**config.mk**
```make
export PLATFORM = asap7
export DESIGN_NAME = freq_period_meter
export DESIGN_NICKNAME = d
export VERILOG_FILES = /design/src/rtl/freq_meas_pkg.sv /design/src/rtl/sync_edge_det.sv /design/src/rtl/freq_period_meter.sv
export SDC_FILE = /design/constraint.sdc
export NUM_CORES = 1
export LEC_CHECK = 0
export ABC_CLOCK_PERIOD_IN_PS = 470
export CAP_MARGIN = 15
export CELL_PAD_IN_SITES_DETAIL_PLACEMENT = 1
export CELL_PAD_IN_SITES_GLOBAL_PLACEMENT = 1
export CORE_AREA = 2 2 12.5 12.7
export CORNER = TC
export DETAILED_ROUTE_END_ITERATION = 7
export DIE_AREA = 0 0 14.5 14.7
export DONT_BUFFER_PORTS = 1
export GPL_ROUTABILITY_DRIVEN = 0
export PLACE_DENSITY_LB_ADDON = 0.3
export SKIP_CTS_REPAIR_TIMING = 1
export SLEW_MARGIN = 20
export SYNTH_ARGS = -nofsm -noshare
export SYNTH_HDL_FRONTEND = slang
export SYNTH_HIERARCHICAL = 1
export SYNTH_MINIMUM_KEEP_SIZE = 0
export SYNTH_SLANG_ARGS = --single-unit
```
**constraint.sdc**
```tcl
# times in ps, capacitances in fF
create_clock -name clk -period 470 [get_ports clk]
set_input_delay 23.5 -clock clk [delete_from_list [all_inputs] [get_ports clk]]
set_output_delay 23.5 -clock clk [all_outputs]
set_load 2 [all_outputs]
```
**src/rtl/freq_meas_pkg.sv**
```systemverilog
// Shared definitions for the divider/meter family: measurement FSM states
// and the default counter width.
package freq_meas_pkg;

    localparam int unsigned CNT_W_DEFAULT = 16;

    typedef enum logic [1:0] {
        ST_IDLE    = 2'd0,
        ST_MEASURE = 2'd1,
        ST_TIMEOUT = 2'd2
    } meas_state_e;

endpackage : freq_meas_pkg

```
**src/rtl/sync_edge_det.sv**
```systemverilog
// Multi-flop synchronizer for an asynchronous level, with rise/fall
// detection on the synchronized copy.
module sync_edge_det #(
    parameter int unsigned SYNC_STAGES = 2  // must be at least 2
) (
    input  logic clk,
    input  logic rst,
    input  logic sig_in,
    output logic s,
    output logic rise,
    output logic fall
);

    logic [SYNC_STAGES-1:0] sync_q;
    logic                   s_d_q;

    // Shift the raw input through the synchronizer chain and keep a delayed copy.
    always_ff @(posedge clk) begin
        // NOTE: non-blocking assignments so every flop samples the pre-edge value.
        if (rst) begin
            sync_q <= '0;
            s_d_q  <= 1'b0;
        end else begin
            sync_q <= {sync_q[SYNC_STAGES-2:0], sig_in};
            s_d_q  <= sync_q[SYNC_STAGES-1];
        end
    end

    assign s    = sync_q[SYNC_STAGES-1];
    assign rise = s & ~s_d_q;
    assign fall = ~s & s_d_q;

endmodule : sync_edge_det

```
**src/rtl/freq_period_meter.sv**
```systemverilog
// Measures period and high time of a slow periodic level in clk cycles,
// publishing one result per input period with a single-cycle strobe and
// flagging inputs that stop toggling.
module freq_period_meter
    import freq_meas_pkg::*;
#(
    parameter int unsigned CNT_W       = CNT_W_DEFAULT,
    parameter int unsigned SYNC_STAGES = 2
) (
    input  logic             clk,
    input  logic             rst,
    input  logic             en,
    input  logic             sig_in,
    output logic [CNT_W-1:0] period,
    output logic [CNT_W-1:0] high_time,
    output logic             period_valid,
    output logic             timeout
);

    localparam logic [CNT_W-1:0] CNT_MAX = '1;
    localparam logic [CNT_W-1:0] CNT_ONE = CNT_W'(1);

    logic             rise;
    logic             fall;
    logic [CNT_W-1:0] cnt_q;
    logic [CNT_W-1:0] cnt_d;
    logic [CNT_W-1:0] hi_lat_q;
    logic [CNT_W-1:0] period_q;
    logic [CNT_W-1:0] high_time_q;
    logic             period_valid_q;
    logic             timeout_q;
    meas_state_e      state_q;

    // The synchronized level itself is not needed here, only its edges.
    sync_edge_det #(
        .SYNC_STAGES (SYNC_STAGES)
    ) u_sync_edge_det (
        .clk    (clk),
        .rst    (rst),
        .sig_in (sig_in),
        .s      (),
        .rise   (rise),
        .fall   (fall)
    );

    // Next counter value: restart on a rising edge, otherwise saturating increment.
    always_comb begin
        // NOTE: default assignment first so no path leaves cnt_d unassigned (no latch).
        cnt_d = cnt_q + CNT_ONE;
        if (rise) begin
            cnt_d = CNT_ONE;
        end else if (cnt_q == CNT_MAX) begin
            cnt_d = cnt_q;
        end
    end

    // Cycle counter since the last rising edge; runs regardless of en.
    always_ff @(posedge clk) begin
        if (rst) begin
            cnt_q <= '0;
        end else begin
            cnt_q <= cnt_d;
        end
    end

    // Capture the elapsed count at the falling edge as the high time.
    always_ff @(posedge clk) begin
        if (rst) begin
            hi_lat_q <= '0;
        end else if (fall) begin
            hi_lat_q <= cnt_q;
        end
    end

    // Measurement FSM with registered result, strobe and timeout flag.
    always_ff @(posedge clk) begin
        if (rst) begin
            state_q        <= ST_IDLE;
            period_q       <= '0;
            high_time_q    <= '0;
            period_valid_q <= 1'b0;
            timeout_q      <= 1'b0;
        end else begin
            period_valid_q <= 1'b0;
            if (!en) begin
                state_q   <= ST_IDLE;
                timeout_q <= 1'b0;
            end else begin
                unique case (state_q)
                    ST_IDLE: begin
                        if (rise) begin
                            state_q <= ST_MEASURE;
                        end
                    end
                    ST_MEASURE: begin
                        // A rise coinciding with saturation is still a valid period.
                        if (rise) begin
                            period_q       <= cnt_q;
                            high_time_q    <= hi_lat_q;
                            period_valid_q <= 1'b1;
                        end else if (cnt_q == CNT_MAX) begin
                            state_q   <= ST_TIMEOUT;
                            timeout_q <= 1'b1;
                        end
                    end
                    ST_TIMEOUT: begin
                        // The interval ending here is unknown, so re-arm silently.
                        if (rise) begin
                            state_q   <= ST_MEASURE;
                            timeout_q <= 1'b0;
                        end
                    end
                    default: begin
                        state_q   <= ST_IDLE;
                        timeout_q <= 1'b0;
                    end
                endcase
            end
        end
    end

    assign period       = period_q;
    assign high_time    = high_time_q;
    assign period_valid = period_valid_q;
    assign timeout      = timeout_q;

endmodule : freq_period_meter
```
**asap7_excerpts/config.mk**
```make
# From asap7/config.mk (excerpt)
# A value set with ?= is a default, which the design's own settings replace.
export DONT_USE_CELLS          = *x1p*_ASAP7* *xp*_ASAP7*
export DONT_USE_CELLS          += SDF* ICG*
export IO_PLACER_H             ?= M4
export IO_PLACER_V             ?= M5
export MIN_ROUTING_LAYER       ?= M2
export MIN_CLK_ROUTING_LAYER   ?= M4
export MAX_ROUTING_LAYER       ?= M7
```
**asap7_excerpts/tech.lef**
```lef
# From asap7/lef/asap7_tech_1x_201209.lef (excerpt)
LAYER M1
  TYPE ROUTING ;
  DIRECTION VERTICAL ;
  PITCH 0.036 ;
  WIDTH 0.018 ;
END M1
LAYER M2
  TYPE ROUTING ;
  DIRECTION HORIZONTAL ;
  WIDTH 0.018 ;
  PITCH 0.045 0.036 ;
END M2
LAYER M3
  TYPE ROUTING ;
  DIRECTION VERTICAL ;
  PITCH 0.036 ;
  WIDTH 0.018 ;
END M3
LAYER M4
  TYPE ROUTING ;
  DIRECTION HORIZONTAL ;
  PITCH 0.048 ;
  WIDTH 0.024 ;
END M4
LAYER M5
  TYPE ROUTING ;
  DIRECTION VERTICAL ;
  PITCH 0.048 ;
  WIDTH 0.024 ;
END M5
LAYER M6
  TYPE ROUTING ;
  DIRECTION HORIZONTAL ;
  PITCH 0.064 ;
  WIDTH 0.032 ;
END M6
LAYER M7
  TYPE ROUTING ;
  DIRECTION VERTICAL ;
  PITCH 0.064 ;
  WIDTH 0.032 ;
  TYPE ROUTING ;
  DIRECTION VERTICAL ;
END M7
# From asap7/lef/asap7sc7p5t_28_R_1x_220121a.lef (excerpt)
SITE asap7sc7p5t
  CLASS CORE ;
  SIZE 0.054 BY 0.270 ;
END asap7sc7p5t
```
**asap7_excerpts/setRC.tcl**
```tcl
# From asap7/setRC.tcl (excerpt)
# Resistance in kohm and capacitance in fF, per um of wire. Final timing uses extracted values instead.
set_layer_rc -layer M2 -resistance 4.62311E-02 -capacitance 1.84542E-01
set_layer_rc -layer M3 -resistance 3.63251E-02 -capacitance 1.53955E-01
set_layer_rc -layer M4 -resistance 2.03083E-02 -capacitance 1.89434E-01
set_layer_rc -layer M5 -resistance 1.93005E-02 -capacitance 1.71593E-01
set_layer_rc -layer M6 -resistance 1.18619E-02 -capacitance 1.76146E-01
set_layer_rc -layer M7 -resistance 1.25311E-02 -capacitance 1.47030E-01
set_wire_rc -signal -resistance 3.23151E-02 -capacitance 1.73323E-01
set_wire_rc -clock -resistance 5.13971E-02 -capacitance 1.44549E-01
```
**asap7_excerpts/cells.lib**
```liberty
/* Excerpt of the cell library that the flow read, with its values unchanged. It holds, for a
   selection of cell families, the type with the most instances after synthesis of run 1. Some cells
   of the worst setup path after synthesis of run 1 are included. Delay tables are given for some
   arcs of that path, cut to the rows and columns near its slews and loads. Units and nominal
   conditions, the same in each file, are given once. Other cells, attributes and tables are
   omitted. */
/* asap7/lib/NLDM/asap7sc7p5t_INVBUF_RVT_TT_nldm_220122.lib.gz */
library (asap7sc7p5t_INVBUF_RVT_TT_nldm_211120) {
  delay_model : table_lookup;
  capacitive_load_unit (1,ff);
  leakage_power_unit : "1pW";
  time_unit : "1ps";
  voltage_unit : "1V";
  nom_temperature : 25;
  nom_voltage : 0.7;
  operating_conditions (PVT_0P7V_25C) {
    process : 1;
    temperature : 25;
    voltage : 0.7;
  }
  lu_table_template (delay_template_7x7_x1) {
    variable_1 : input_net_transition;
    variable_2 : total_output_net_capacitance;
  }
  cell (BUFx3_ASAP7_75t_R) {
    area : 0.08748;
    pin (Y) {
      direction : output;
      function : "A";
      timing () {
        related_pin : "A";
        timing_sense : positive_unate;
        timing_type : combinational;
        cell_rise (delay_template_7x7_x1) {
          index_1 ("20, 40");
          index_2 ("5.76, 11.52");
          values ( \
            "26.961, 34.7612", \
            "32.3295, 40.228" \
          );
        }
      }
    }
    pin (A) {
      direction : input;
      capacitance : 0.62959;
    }
  }
  cell (INVx1_ASAP7_75t_R) {
    area : 0.04374;
    leakage_power () {
      value : 51.1588;
    }
    pin (Y) {
      direction : output;
      function : "!A";
    }
    pin (A) {
      direction : input;
      capacitance : 0.619928;
    }
  }
}
/* asap7/lib/NLDM/asap7sc7p5t_OA_RVT_TT_nldm_211120.lib.gz */
library (asap7sc7p5t_OA_RVT_TT_nldm_211120) {
  lu_table_template (delay_template_7x7_x1) {
    variable_1 : input_net_transition;
    variable_2 : total_output_net_capacitance;
  }
  cell (OA211x2_ASAP7_75t_R) {
    area : 0.11664;
    leakage_power () {
      value : 158.446;
    }
    pin (Y) {
      direction : output;
      function : "(A1 * B * C) + (A2 * B * C)";
    }
    pin (A1) {
      direction : input;
      capacitance : 0.488092;
    }
    pin (A2) {
      direction : input;
      capacitance : 0.516908;
    }
    pin (B) {
      direction : input;
      capacitance : 0.393812;
    }
    pin (C) {
      direction : input;
      capacitance : 0.404454;
    }
  }
  cell (OA21x2_ASAP7_75t_R) {
    area : 0.10206;
    pin (Y) {
      direction : output;
      function : "(A1 * B) + (A2 * B)";
      timing () {
        related_pin : "A2";
        timing_sense : positive_unate;
        timing_type : combinational;
        cell_rise (delay_template_7x7_x1) {
          index_1 ("10, 20, 40");
          index_2 ("1.44, 2.88");
          values ( \
            "21.9589, 25.6327", \
            "25.0815, 28.7889", \
            "30.4579, 34.2161" \
          );
        }
      }
    }
    pin (A1) {
      direction : input;
      capacitance : 0.554684;
    }
    pin (A2) {
      direction : input;
      capacitance : 0.584891;
    }
    pin (B) {
      direction : input;
      capacitance : 0.572654;
    }
  }
}
/* asap7/lib/NLDM/asap7sc7p5t_SEQ_RVT_TT_nldm_220123.lib */
library (asap7sc7p5t_SEQ_RVT_TT_nldm_220123) {
  cell (DFFHQNx1_ASAP7_75t_R) {
    area : 0.2916;
    leakage_power () {
      value : 229.737;
    }
    pin (QN) {
      direction : output;
      function : "IQN";
    }
    pin (CLK) {
      direction : input;
      capacitance : 0.474736;
    }
    pin (D) {
      direction : input;
      capacitance : 0.558822;
    }
    ff (IQN,IQNN) {
      clocked_on : "CLK";
      next_state : "!D";
    }
  }
}
/* asap7/lib/NLDM/asap7sc7p5t_SIMPLE_RVT_TT_nldm_211120.lib.gz */
library (asap7sc7p5t_SIMPLE_RVT_TT_nldm_211120) {
  lu_table_template (delay_template_7x7_x1) {
    variable_1 : input_net_transition;
    variable_2 : total_output_net_capacitance;
  }
  cell (AND4x1_ASAP7_75t_R) {
    area : 0.10206;
    pin (Y) {
      direction : output;
      function : "(A * B * C * D)";
      timing () {
        related_pin : "C";
        timing_sense : positive_unate;
        timing_type : combinational;
        cell_rise (delay_template_7x7_x1) {
          index_1 ("20, 40");
          index_2 ("0.72, 1.44");
          values ( \
            "31.9729, 36.1195", \
            "35.315, 39.5005" \
          );
        }
      }
    }
    pin (A) {
      direction : input;
      capacitance : 0.59462;
    }
    pin (B) {
      direction : input;
      capacitance : 0.552521;
    }
    pin (C) {
      direction : input;
      capacitance : 0.549304;
    }
    pin (D) {
      direction : input;
      capacitance : 0.567779;
    }
  }
  cell (NOR2x2_ASAP7_75t_R) {
    area : 0.1458;
    pin (Y) {
      direction : output;
      function : "(!A * !B)";
      timing () {
        related_pin : "B";
        timing_sense : negative_unate;
        timing_type : combinational;
        cell_rise (delay_template_7x7_x1) {
          index_1 ("20, 40, 80");
          index_2 ("1.44, 2.88");
          values ( \
            "12.4282, 16.01", \
            "15.8227, 20.4957", \
            "20.1114, 26.5314" \
          );
        }
      }
    }
    pin (A) {
      direction : input;
      capacitance : 1.93079;
    }
    pin (B) {
      direction : input;
      capacitance : 2.05083;
    }
  }
  cell (OR5x2_ASAP7_75t_R) {
    area : 0.13122;
    pin (Y) {
      direction : output;
      function : "(A) + (B) + (C) + (D) + (E)";
      timing () {
        related_pin : "D";
        timing_sense : positive_unate;
        timing_type : combinational;
        cell_fall (delay_template_7x7_x1) {
          index_1 ("5, 10, 20");
          index_2 ("2.88, 5.76");
          values ( \
            "60.1338, 68.2221", \
            "61.313, 69.4385", \
            "63.3623, 71.4541" \
          );
        }
      }
    }
    pin (A) {
      direction : input;
      capacitance : 0.517105;
    }
    pin (B) {
      direction : input;
      capacitance : 0.469478;
    }
    pin (C) {
      direction : input;
      capacitance : 0.467634;
    }
    pin (D) {
      direction : input;
      capacitance : 0.469152;
    }
    pin (E) {
      direction : input;
      capacitance : 0.506193;
    }
  }
}
```
======== Yosys cells after proc, flatten, opt, wreduce, memory -nomap -nowiden ========
Cells that the tools add are included.
storage, ports and cells
  flip-flop bits (word level) ............. 71
  input port bits ......................... 4
  output and inout bits ................... 34
cells by class
  add/sub/neg operators ................... 1
  equal/unequal tests ..................... 8
  mux-type cells .......................... 11
  bitwise logic cells ..................... 7
  reductions and logical operators ........ 8
operators with widths
  cell                                                                      number
  16-bit by 1-bit adder with 16-bit output (second input constant)          1
  16-bit equality test (second input constant)                              1
  2-bit inequality test (second input constant)                             4
  1-bit two-way mux                                                         6
  2-bit two-way mux                                                         3
  3-bit AND reduction                                                       2
  2-bit OR reduction                                                        3
  1-bit inverter                                                            5
  2-bit one-hot mux with 2 select lines                                     1
  4-bit AND reduction                                                       1
  1-bit one-hot mux with 3 select lines                                     1
  3-bit OR reduction                                                        1
  1-bit bitwise AND                                                         2
  2-bit by 1-bit equality test with 1-bit output (second input constant)    1
  2-bit equality test (second input constant)                               1
  2-bit logical NOT                                                         1
  2-bit by 1-bit inequality test with 1-bit output (second input constant)  1

======== Logic depth before layout (Yosys ltp) ========
Gate-level depths: netlist of run 1.
  word-level depth ........................ 4
  gate-level depth with buffers ........... 7
  gate-level depth less buffers ........... 6

======== Modules after synthesis ========
The synthesis of run 1 kept the hierarchy.
by module, submodules not included
  module             instances  cells each  area an instance (sq um)  sequential area each (sq um)
  freq_period_meter  1          330         42.530                    19.829
  sync_edge_det      1          10          1.502                     0.875

======== Worst setup path before layout of run 1 ========
OpenSTA, ideal clock, no wires.
  path type ............................... register -> register
  start ................................... reg cnt_q[3]
  end ..................................... reg state_q[1]
  setup time .............................. 17.4 ps
  arrival time ............................ 240.8 ps
  data required time ...................... 452.6 ps
  setup slack ............................. 211.8 ps
  stages on the path, launching flop included .. 7
  path buffers ............................ 2
  clock period less this slack ............ 258.2 ps
  cells stage by stage .................... DFFHQNx1 > BUFx6f > OR5x2 > NOR2x2 > BUFx3 > AND4x1 > OA21x2
on the way
  longest elaborated chain between the ends .. 3
RTL lines
  what                             line                      RTL
  start, declared                  freq_period_meter.sv:25   logic [CNT_W-1:0] cnt_q;
  start signal, assigned           freq_period_meter.sv:62   cnt_q <= cnt_d;
  16-bit equality test             freq_period_meter.sv:101  end else if (cnt_q == CNT_MAX) begin
  2-bit inequality test (no line)  -
  3-bit AND reduction (no line)    -
  end signal, assigned             freq_period_meter.sv:102  state_q <= ST_TIMEOUT;
  end signal, assigned             freq_period_meter.sv:109  state_q <= ST_MEASURE;
  end signal, assigned             freq_period_meter.sv:114  state_q <= ST_IDLE;
  end, declared                    freq_period_meter.sv:32   meas_state_e state_q;
Every way passes these cells.
A chain may end at the register's enable or synchronous reset.

======== Worst setup path in the final report of run 1 ========
  start ................................... reg u_sync_edge_det.sync_q[1]
  end ..................................... reg period_q[15] (netlist: period[15])
on the way
  longest elaborated chain between the ends .. 2
RTL lines
  what                           line                     RTL
  start, declared                sync_edge_det.sv:14      logic [SYNC_STAGES-1:0] sync_q;
  start signal, assigned         sync_edge_det.sv:24      sync_q <= {sync_q[SYNC_STAGES-2:0], sig_in};
  1-bit bitwise AND              sync_edge_det.sv:30      assign rise = s & ~s_d_q;
  named net rise                 freq_period_meter.sv:23  logic rise;
  3-bit AND reduction (no line)  -
  end signal, assigned           freq_period_meter.sv:98  period_q <= cnt_q;
  end, declared                  freq_period_meter.sv:28  logic [CNT_W-1:0] period_q;
The timed path passes the listed nets, and every way through them passes these cells.

======== Use of the excerpt's cells after synthesis of run 1 ========
instances and area
  cell type                      number  area of all instances (sq um)
  DFFHQNx1                       71      20.704
  INVx1                          65      2.843
  OA211x2                        54      6.299
  BUFx3                          5       0.437
  OA21x2                         4       0.408
  AND4x1                         3       0.306
  NOR2x2                         1       0.146
  OR5x2                          1       0.131
  types not in the excerpt (25)  136     12.758
  total                          340     44.032

======== Cell delays on the worst setup path before layout of run 1 ========
OpenSTA, ideal clock, no wires.
launch
  path type ............................... register -> register
  clock arrival at the launching flip-flop .. 0.0 ps
arc by arc
  cell type  timing arc  transitions  slew at the input (ps)  load (fF)  cell delay (ps)  output arrival (ps)
  DFFHQNx1   CLK->QN     rise->fall   0.0                     1.20       47.2             47.2
  BUFx6f     A->Y        fall->fall   22.9                    5.21       23.9             71.1
  OR5x2      D->Y        fall->fall   10.9                    5.60       69.2             140.3
  NOR2x2     B->Y        fall->rise   35.5                    2.62       18.7             159.0
  BUFx3      A->Y        rise->rise   23.0                    6.69       29.0             188.0
  AND4x1     C->Y        rise->rise   23.8                    0.58       31.8             219.8
  OA21x2     A2->Y       rise->rise   14.1                    0.56       21.0             240.8
at the end point
  arrival time ............................ 240.8 ps
  data required time ...................... 452.6 ps
  setup slack ............................. 211.8 ps

==> run_results.csv, run 1 <==
group,metric,value,unit
critical_path,r2r_setup_slack,178,ps
global_route,grt.total_usage,0.04485,
critical_path,path_cells,"INVx4, AND2x4, AND4x1, BUFx3, OA211x2",
min_path,worstHoldPathCells,4,
floorplan,core_area,109.7,sq um
critical_path,cp.required,520,ps
min_path,hp-class,"in -> reg",
logic_synthesis,yosysWarnings,33,
critical_path,critPathArrivalTime,343,ps
global_route,grtUsagem2,0.09621,
clock_network,numCtsBuffers,9,
drt,post-route-drc-count,0,
sta,period_needed,292.4,ps
drt,via_per_inst,6.447,
floorplan,die_area,213.2,sq um
drt,antenna_left,0,
global_route,grt_pass1_wl,1227,um
finish,n_antenna_cell,0,
finish,area_growth,6.787,%
drt,drt_iter0_drc,73,
critical_path,path_max_fanout,53,
critical_path,worst_r2r_endpoint,"period[15]$_SDFFE_PP0P_",
global_route,busiest_layer,"M2",
finish,drive_gt1_frac,0.3043,
logic_synthesis,syn_area_per_cell,0.1295,sq um
floorplan,die_w,14.50,um
sta,max_slew_margin,0.4609,
floorplan,io-pin-count,38,
drt,drtPass1Iterations,2,
logic_synthesis,seq_area_frac_synth,0.4702,
critical_path,critPathCaptureType,"flip-flop",
clock_network,cts_tree,"built",
min_path,hold_end,"state_q[1]$_SDFFE_PP0P_",
power,ir_worst_vdd,2.618,mV
drt,routed_wirelength,771,um
global_route,grt_pass1_vias,2561,
placed_design,placed_area,44.59,sq um
critical_path,slowest_delay,70,ps
sta,worstMarginPinSlew,172.5,ps
critical_path,worst_r2r_path_depth,5,
global_route,grt_use_m4,0.01456,
sta,hold_viol,0,
clock_network,clk_pin_slew,32,ps
finish,nets,344,
logic_synthesis,yosysUniqueCellTypes,33,
floorplan,start_util,0.4012,
sta,finalClockSkew,5.392,ps
power,p_per_area,6720,nW/um^2
logic_synthesis,synth_ff_type,"DFFHQNx1",
drt,vias,2727,
status,status,"completed",
critical_path,cpLargestDelayFamily,"buffers and inverters",
logic_synthesis,syn-num-nets,344,
finish,final_util,0.4285,
placed_design,dp.final_hpwl,540,um
drt,wl_per_cell,1.823,um
clock_network,clock_sinks,71,
critical_path,regToRegStartpoint,"u_sync_edge_det/sync_q[1]$_SDFF_PP0_",
logic_synthesis,ys_async_sr_fraction,0,
global_route,grt_remaining_overflow,0,
sta,finalSetupTns,0,ps
logic_synthesis,ys_ff_latch,71,
clock_network,insertion_delay,63,ps
logic_synthesis,syn_inst,340,
logic_synthesis,synth_area,44.03,sq um
clock_network,cts_max_path_buffers,2,
critical_path,crit_type,"reg -> reg",
sta,min_period_over_period,0.6221,
sta,setup_viol,0,
sta,fmax,3420,MHz
placed_design,port_buffers,0,
flow_run,max_cap_violations,0,
clock_network,cts_root_buf,"BUFx2",
critical_path,crit_slowest_cell,"DFFHQNx1",
sta,finalMaxSlewViolations,0,
min_path,min_from,"en",
critical_path,critPathBufInv,2,
finish,design_area,47.02,sq um
sta,rsz0062_at_grt,"no",
floorplan,row_count,39,
critical_path,start_kind,"flip-flop",
power,cellLeakagePower,0.04312,uW
floorplan,die_h,14.70,um
global_route,grt_max_degree,54,
clock_network,cts_max_level,3,
global_route,m3_usage,0.08793,
## worst reg2reg max path: stages, from the launching register on
cell and delay [ps]:
DFFHQNx1 70, INVx4 13, AND2x4 24, AND4x1 31, BUFx3 60, OA211x2 82
## registers in the layout, indices dropped and copies added, names as in the netlist
register,flops
cnt_q,16
hi_lat_q,16
high_time,16
period,16
state_q,2
u_sync_edge_det/sync_q,2
period_valid,1
timeout,1
u_sync_edge_det/s_d_q,1
## layout make-up
cell class,count,area [sq um]
clock buffers,15,1.633
inverters,66,2.931
repair buffers,13,0.9914
flip-flops and latches,71,20.70
fillers,678,62.72
clock inverters,1,0.07290
multi-input cells,179,18.41
well taps,78,2.274
## worst max path at each step
stage	from	to	slack (ps)	cells after the start
after detailed placement	u_sync_edge_det/sync_q[1]$_SDFF_PP0_	high_time[4]$_SDFFE_PP0P_	187	5
after floorplan	cnt_q[3]$_SDFFE_PP0N_	state_q[1]$_SDFFE_PP0P_	212	6
after global routing	cnt_q[1]$_SDFFE_PP0N_	timeout$_SDFFE_PP0P_	170	5
final	u_sync_edge_det/sync_q[1]$_SDFF_PP0_	period[15]$_SDFFE_PP0P_	178	5
after CTS	u_sync_edge_det/sync_q[1]$_SDFF_PP0_	period[14]$_SDFFE_PP0P_	184	5
after global placement	u_sync_edge_det/sync_q[1]$_SDFF_PP0_	high_time[4]$_SDFFE_PP0P_	188	5
## Yosys cell counts, drive strengths merged, types with 2 or more instances
library cell	count	area (sq um)
DFFHQN	71	20.70
OR4	6	0.6269
OR3	7	0.6124
AOI211	2	0.3499
AND5	2	0.2333
OAI21	2	0.2333
INV	66	2.931
AO21	9	0.8019
BUF	24	1.983
AND3	8	0.6998
NAND2	52	4.549
AOI21	2	0.2333
OR2	5	0.5249
AND4	3	0.3062
AND2	7	0.6707
OA211	54	6.299
OR5	3	0.3645
OA21	4	0.4082
NOR2	9	0.8456
## logic make-up after synthesis
group                  synth area share
DFF                              0.4702
AOI/OAI and AO/OA                0.2003
and+or+nand+nor                  0.2179
buffers and inverters            0.1116
## per-stage QoR
| stage | power [uW] | setup WS [ps] | instances | hold slack, ps |
|---|---|---|---|---|
| 5_1_grt | 324.1 | 170.2 | 423 | 0.9031 |
| 3_5_place_dp | 202.1 | 186.7 | 397 | 20.30 |
| 2_1_floorplan | 202.0 | 211.8 | 340 | 19.00 |
| 4_1_cts | 316.8 | 184.4 | 413 | -56.12 |
| 6_report | 316.0 | 177.6 | 423 | 6.626 |
| 3_3_place_gp | 202.0 | 187.6 | 397 | 20.39 |
## cells in the final DEF, fill, tap and decap left out, types with 5 or more instances in the layout
cell	synthesis	routed
AND2x2	6	6
AND3x1	8	8
AO21x1	8	8
BUFx2	16	22
DFFHQNx1	71	71
INVx1	65	65
NAND2x1	52	52
NOR2x1	8	8
OA211x2	54	54
OR3x1	7	7
OR4x1	5	5
## layer usage
layer / wire (um) / vias up
M1: - / 1119
M7: 0 / -
M5: 32 / 0
M2: 331 / 1498
M6: 0 / 0
M3: 366 / 78
M4: 41 / 32
## where the power goes
group          switching (uW)  internal [uW]
clock                    60.6           59.9
combinational            6.67           5.59
sequential               2.63            181
No activity file was read; power rests on OpenSTA's default activity.
==> run 2, diff against run 1 <==
Settings changed: ABC_CLOCK_PERIOD_IN_PS 470 to 270.
Clock period 470 ps to 270 ps, I/O delays scaled along.
==> run 2 against run 1 <==
Die area did not move. Cell count rose by 4.3%. Clock power up 41%. Sequential power rose by 73%. Fmax up 13%. Worst hold slack better by 3.6 ps. Critical path depth up 1.
==> run_results.csv, run 2 (synthesis gave the netlist of run 1 again) <==
group,metric,value,unit
status,status,"completed",
finish,final_common_cell,"DFFHQNx1",
critical_path,crit_type,"reg -> reg",
min_path,hp-class,"in -> reg",
critical_path,path_max_fanout,53,
sta,worstMarginPinSlew,102.3,ps
sta,hold_viol,0,
critical_path,critPathBufInv,2,
finish,area_growth,10.66,%
floorplan,die_area,213.2,sq um
sta,finalMaxSlewViolations,0,
drt,via_per_inst,6.503,
critical_path,crit_slowest_cell,"DFFHQNx1",
global_route,grt_max_degree,54,
sta,hold-worst-slack,10.20,ps
critical_path,r2r_setup_slack,11,ps
drt,wl_m2,335,um
sta,min_period_over_period,0.9578,
drt,wl_m3,380,um
clock_network,clk_pin_slew,32,ps
clock_network,insertion_delay,63,ps
clock_network,cts_max_path_buffers,2,
finish,n_antenna_cell,0,
drt,post-route-drc-count,0,
finish,multi_input_area,18.43,sq um
critical_path,critPathCaptureType,"flip-flop",
sta,setup_viol,0,
global_route,grt.total_usage,0.04706,
power,p_seq_frac,0.619,
drt,antenna_left,0,
critical_path,cpLargestDelayFamily,"simple AND/OR/NAND/NOR gates",
critical_path,slowest_delay,70,ps
drt,wl_m4,59,um
clock_network,cts_max_level,3,
floorplan,core_area,109.7,sq um
clock_network,cts_tree,"built",
power,power.internal,395.7,uW
global_route,grt_pass1_wl,1285,um
power,clockPowerShare,0.330,
floorplan,row_count,39,
power,p_per_area,10510,nW/um^2
finish,nFillCells,700,
floorplan,die_h,14.70,um
power,power_frac_comb,0.051,
placed_design,dp.final_hpwl,586.5,um
power,cellLeakagePower,0.04741,uW
floorplan,start_util,0.4012,
finish,final_cell_mix,"DFFHQNx1 (71), INVx1 (65), OA211x2 (54)",
sta,fmax,3867,MHz
flow_run,max_cap_violations,0,
finish,area.sequential,20.70,sq um
global_route,grt_pass1_vias,2600,
power,p_sw,116.6,uW
critical_path,critPathArrivalTime,317,ps
critical_path,start_kind,"flip-flop",
drt,drtPass1Iterations,3,
clock_network,clock_sinks,71,
sta,rsz0062_at_grt,"no",
sta,finalSetupTns,0,ps
clock_network,numCtsBuffers,9,
sta,period_needed,258.6,ps
critical_path,path_cells,"INVx4, AND2x4, AND4x1, BUFx24, NAND2x1, OA211x2",
drt,wl_per_cell,1.855,um
drt,drt_iter0_drc,97,
floorplan,io-pin-count,38,
finish,nets,364,
finish,drive_gt1_frac,0.3416,
power,p_sw_frac,0.2275,
drt,routed_wirelength,818,um
power,ir_worst_vdd,3.607,mV
clock_network,cts_root_buf,"BUFx2",
drt,vias,2868,
placed_design,port_buffers,0,
sta,finalClockSkew,5.353,ps
critical_path,cp.required,329,ps
sta,max_slew_margin,0.6803,
global_route,grt_remaining_overflow,0,
floorplan,die_w,14.50,um
## run 2: cell count changes in the layout (fill, tap and decap cells not counted)
| cell | previous run | this run |
|---|---|---|
| OR4x1 | 5 | 4 |
| BUFx2 | 22 | 25 |
| BUFx4f | 1 | 2 |
| OR4x2 | 1 | 2 |
| BUFx6f | 0 | 2 |
| INVx3 | 1 | 0 |
| BUFx3 | 3 | 16 |
## run 2: power by group through the flow
stage / clock, uW / combinational (uW) / sequential (uW)
after detailed placement: 0 / 22.5 / 331
after CTS: 173 / 22.5 / 317
after global placement: 0 / 22.2 / 331
after global routing: 182 / 27.6 / 317
after floorplan: 0 / 20.6 / 331
final: 169 / 26.0 / 317
## run 2: worst paths after layout
check,startpoint,endpoint,cells after the start
worst max-delay path,u_sync_edge_det/sync_q[1]$_SDFF_PP0_,period[15]$_SDFFE_PP0P_,6
worst min-delay path,en,period[13]$_SDFFE_PP0P_,4
worst max register to register,u_sync_edge_det/sync_q[1]$_SDFF_PP0_,period[15]$_SDFFE_PP0P_,6
worst min register to register,u_sync_edge_det/sync_q[0]$_SDFF_PP0_,u_sync_edge_det/sync_q[1]$_SDFF_PP0_,2
## run 2: cell type report
cell class | count | share of cell area
well taps | 78 | 0.04668
multi-input cells | 179 | 0.3782
flip-flops and latches | 71 | 0.4249
repair buffers | 33 | 0.06463
inverters | 66 | 0.06014
clock buffers | 14 | 0.02543
## run 2: metal layers
metal	GRT usage	vias to the layer above	share of wire
M1	-	1157	-
M2	0.09896	1551	0.41
M3	0.09006	122	0.46
M4	0.01696	38	0.072
M5	0.02506	0	0.051
M6	0	0	0
M7	0	-	0
## run 2: worst min-delay path, cell delays in order
cell and delay [ps]:
INVx1 5, OR4x2 27, NAND2x1 10, OA211x2 32
## run 2: metrics by stage
| step | total power [uW] | setup WS, ps | instances | util | instance area, sq um |
|---|---|---|---|---|---|
| finish | 512.3 | 11.38 | 441 | 0.4440 | 48.73 |
| CTS | 512.5 | 2.843 | 427 | 0.4346 | 47.69 |
| global route | 527.0 | 5.070 | 441 | 0.4440 | 48.73 |
| floorplan | 351.6 | 11.79 | 340 | - | 44.03 |
| global placement | 353.4 | 10.58 | 413 | 0.4233 | 46.45 |
| detailed placement | 353.6 | 6.944 | 413 | 0.4233 | 46.45 |
==> run 3, diff against run 2 <==
Settings changed: CELL_PAD_IN_SITES_GLOBAL_PLACEMENT 1 to 2.
==> run 3 against run 2 <==
Worst hold slack improved by 5.0 ps. Sequential cell count did not move. Clock power rose by 33%. Via count fell by 1.6%. Global-route usage rose by 0.14 points. Core utilization rose by 0.43 points. Design area rose by 0.96%. Setup slack improved by 6.5 ps. Sequential share of layout area fell by 0.40 points. Non-clock buffer count rose by 2. Critical path depth did not move. Register-to-register slack improved by 6 ps. Critical path type unchanged. Critical endpoint is now period[4]$_SDFFE_PP0P_. Largest power group unchanged.
==> run_results.csv, run 3 (synthesis gave the netlist of run 1 again) <==
group,metric,value,unit
clock_network,insertion_delay,65,ps
critical_path,critPathCaptureType,"flip-flop",
finish,final_common_cell,"DFFHQNx1",
critical_path,worst_r2r_path_depth,6,
floorplan,start_util,0.4012,
clock_network,cts_max_level,3,
sta,worstMarginPinSlew,117.6,ps
critical_path,cp.required,332,ps
min_path,worstHoldPathCells,5,
clock_network,clock_sinks,71,
sta,setup_viol,0,
floorplan,core_area,109.7,sq um
placed_design,dp.final_hpwl,590.2,um
drt,post-route-drc-count,0,
global_route,grt_pass1_wl,1300,um
drt,drtPass1Iterations,4,
critical_path,critPathArrivalTime,314,ps
flow_run,max_cap_violations,0,
floorplan,die_area,213.2,sq um
global_route,grt_max_degree,41,
placed_design,post-place-cells,415,
finish,nets,366,
clock_network,cts_tree,"built",
clock_network,clk_pin_slew,36,ps
critical_path,start_kind,"flip-flop",
min_path,hp-class,"in -> reg",
critical_path,crit_type,"reg -> reg",
drt,routed_wirelength,822,um
floorplan,row_count,39,
power,total_power,566.8,uW
drt,drt_iter0_drc,63,
drt,wl_m3,387,um
placed_design,port_buffers,0,
sta,finalSetupTns,0,ps
global_route,grt_pass1_vias,2603,
sta,period_needed,252.1,ps
power,ir_worst_vdd,4.331,mV
drt,via_per_inst,6.342,
global_route,grt_remaining_overflow,0,
floorplan,die_h,14.70,um
clock_network,cts_max_path_buffers,2,
sta,rsz0062_at_grt,"no",
drt,vias,2822,
finish,instances_no_fill,445,
sta,finalClockSkew,5.553,ps
drt,highest_layer,"M5",
finish,final_cell_mix,"DFFHQNx1 (71), INVx1 (65), OA211x2 (54)",
drt,wl_m4,51,um
sta,hold_viol,0,
drt,antenna_left,0,
finish,area_growth,11.72,%
power,p_per_area,11520,nW/um^2
sta,fmax,3966,MHz
sta,max_slew_margin,0.6324,
sta,min_period_over_period,0.9338,
clock_network,numCtsBuffers,9,
floorplan,io-pin-count,38,
critical_path,path_max_fanout,40,
drt,wl_per_cell,1.847,um
drt,wl_m2,344,um
finish,drive_gt1_frac,0.3460,
global_route,grt.total_usage,0.04849,
clock_network,cts_root_buf,"BUFx2",
status,status,"completed",
floorplan,die_w,14.50,um
sta,finalMaxSlewViolations,0,
finish,n_antenna_cell,0,
power,cellLeakagePower,0.04764,uW
run 3: cell count changes in the layout (fill, tap and decap cells not counted), sizes merged:
cell,delta
BUF,+4
run 3: cell type report:
type,count,area [sq um]
fill,715,60.55
sequential,71,20.70
timing repair buffer,35,3.033
clock buffer,16,1.837
inverter,66,2.931
multi-input combinational,179,18.41
tap,78,2.274
run 3: final timing paths:
check        slack [ps]                              endpoint                                 start
max reg2reg          18                period[4]$_SDFFE_PP0P_  u_sync_edge_det/sync_q[1]$_SDFF_PP0_
min reg2reg          65  u_sync_edge_det/sync_q[1]$_SDFF_PP0_  u_sync_edge_det/sync_q[0]$_SDFF_PP0_
max                  18                period[4]$_SDFFE_PP0P_  u_sync_edge_det/sync_q[1]$_SDFF_PP0_
min                  15                period[8]$_SDFFE_PP0P_                                    en
run 3: where the power goes:
part | leakage [uW] | internal [uW] | total, uW | switching (uW)
registers | 0.0156 | 314 | 317 | 2.74
logic | 0.0298 | 12.0 | 26.2 | 14.1
clock network | 0.00225 | 116 | 224 | 108
total | 0.0476 | 442 | 567 | 125
run 3: per-layer routing:
| layer | track usage | vias up |
|---|---|---|
| M7 | 0 | - |
| M6 | 0 | 0 |
| M5 | 0.02506 | 0 |
| M4 | 0.01567 | 38 |
| M3 | 0.09403 | 100 |
| M2 | 0.1027 | 1521 |
| M1 | - | 1163 |
run 3: worst max-delay path, stage by stage (launching register included):
cell	delay, ps
DFFHQNx1	70
INVx4	14
AND2x4	24
AND4x1	39
BUFx6f	35
NAND2x1	14
OA211x2	38
run 3: metrics by stage:
| step | utilization | setup slack [ps] | instance area (sq um) | hold WS [ps] |
|---|---|---|---|---|
| 6_report | 0.4483 | 17.87 | 49.19 | 15.17 |
| 5_1_grt | 0.4483 | 10.88 | 49.19 | 8.621 |
| 4_1_cts | 0.4390 | 19.29 | 48.17 | -67.97 |
| 3_5_place_dp | 0.4222 | 21.75 | 46.34 | 10.09 |
| 3_3_place_gp | 0.4222 | 23.71 | 46.34 | 10.27 |
| 2_1_floorplan | - | 11.79 | 44.03 | 9.000 |
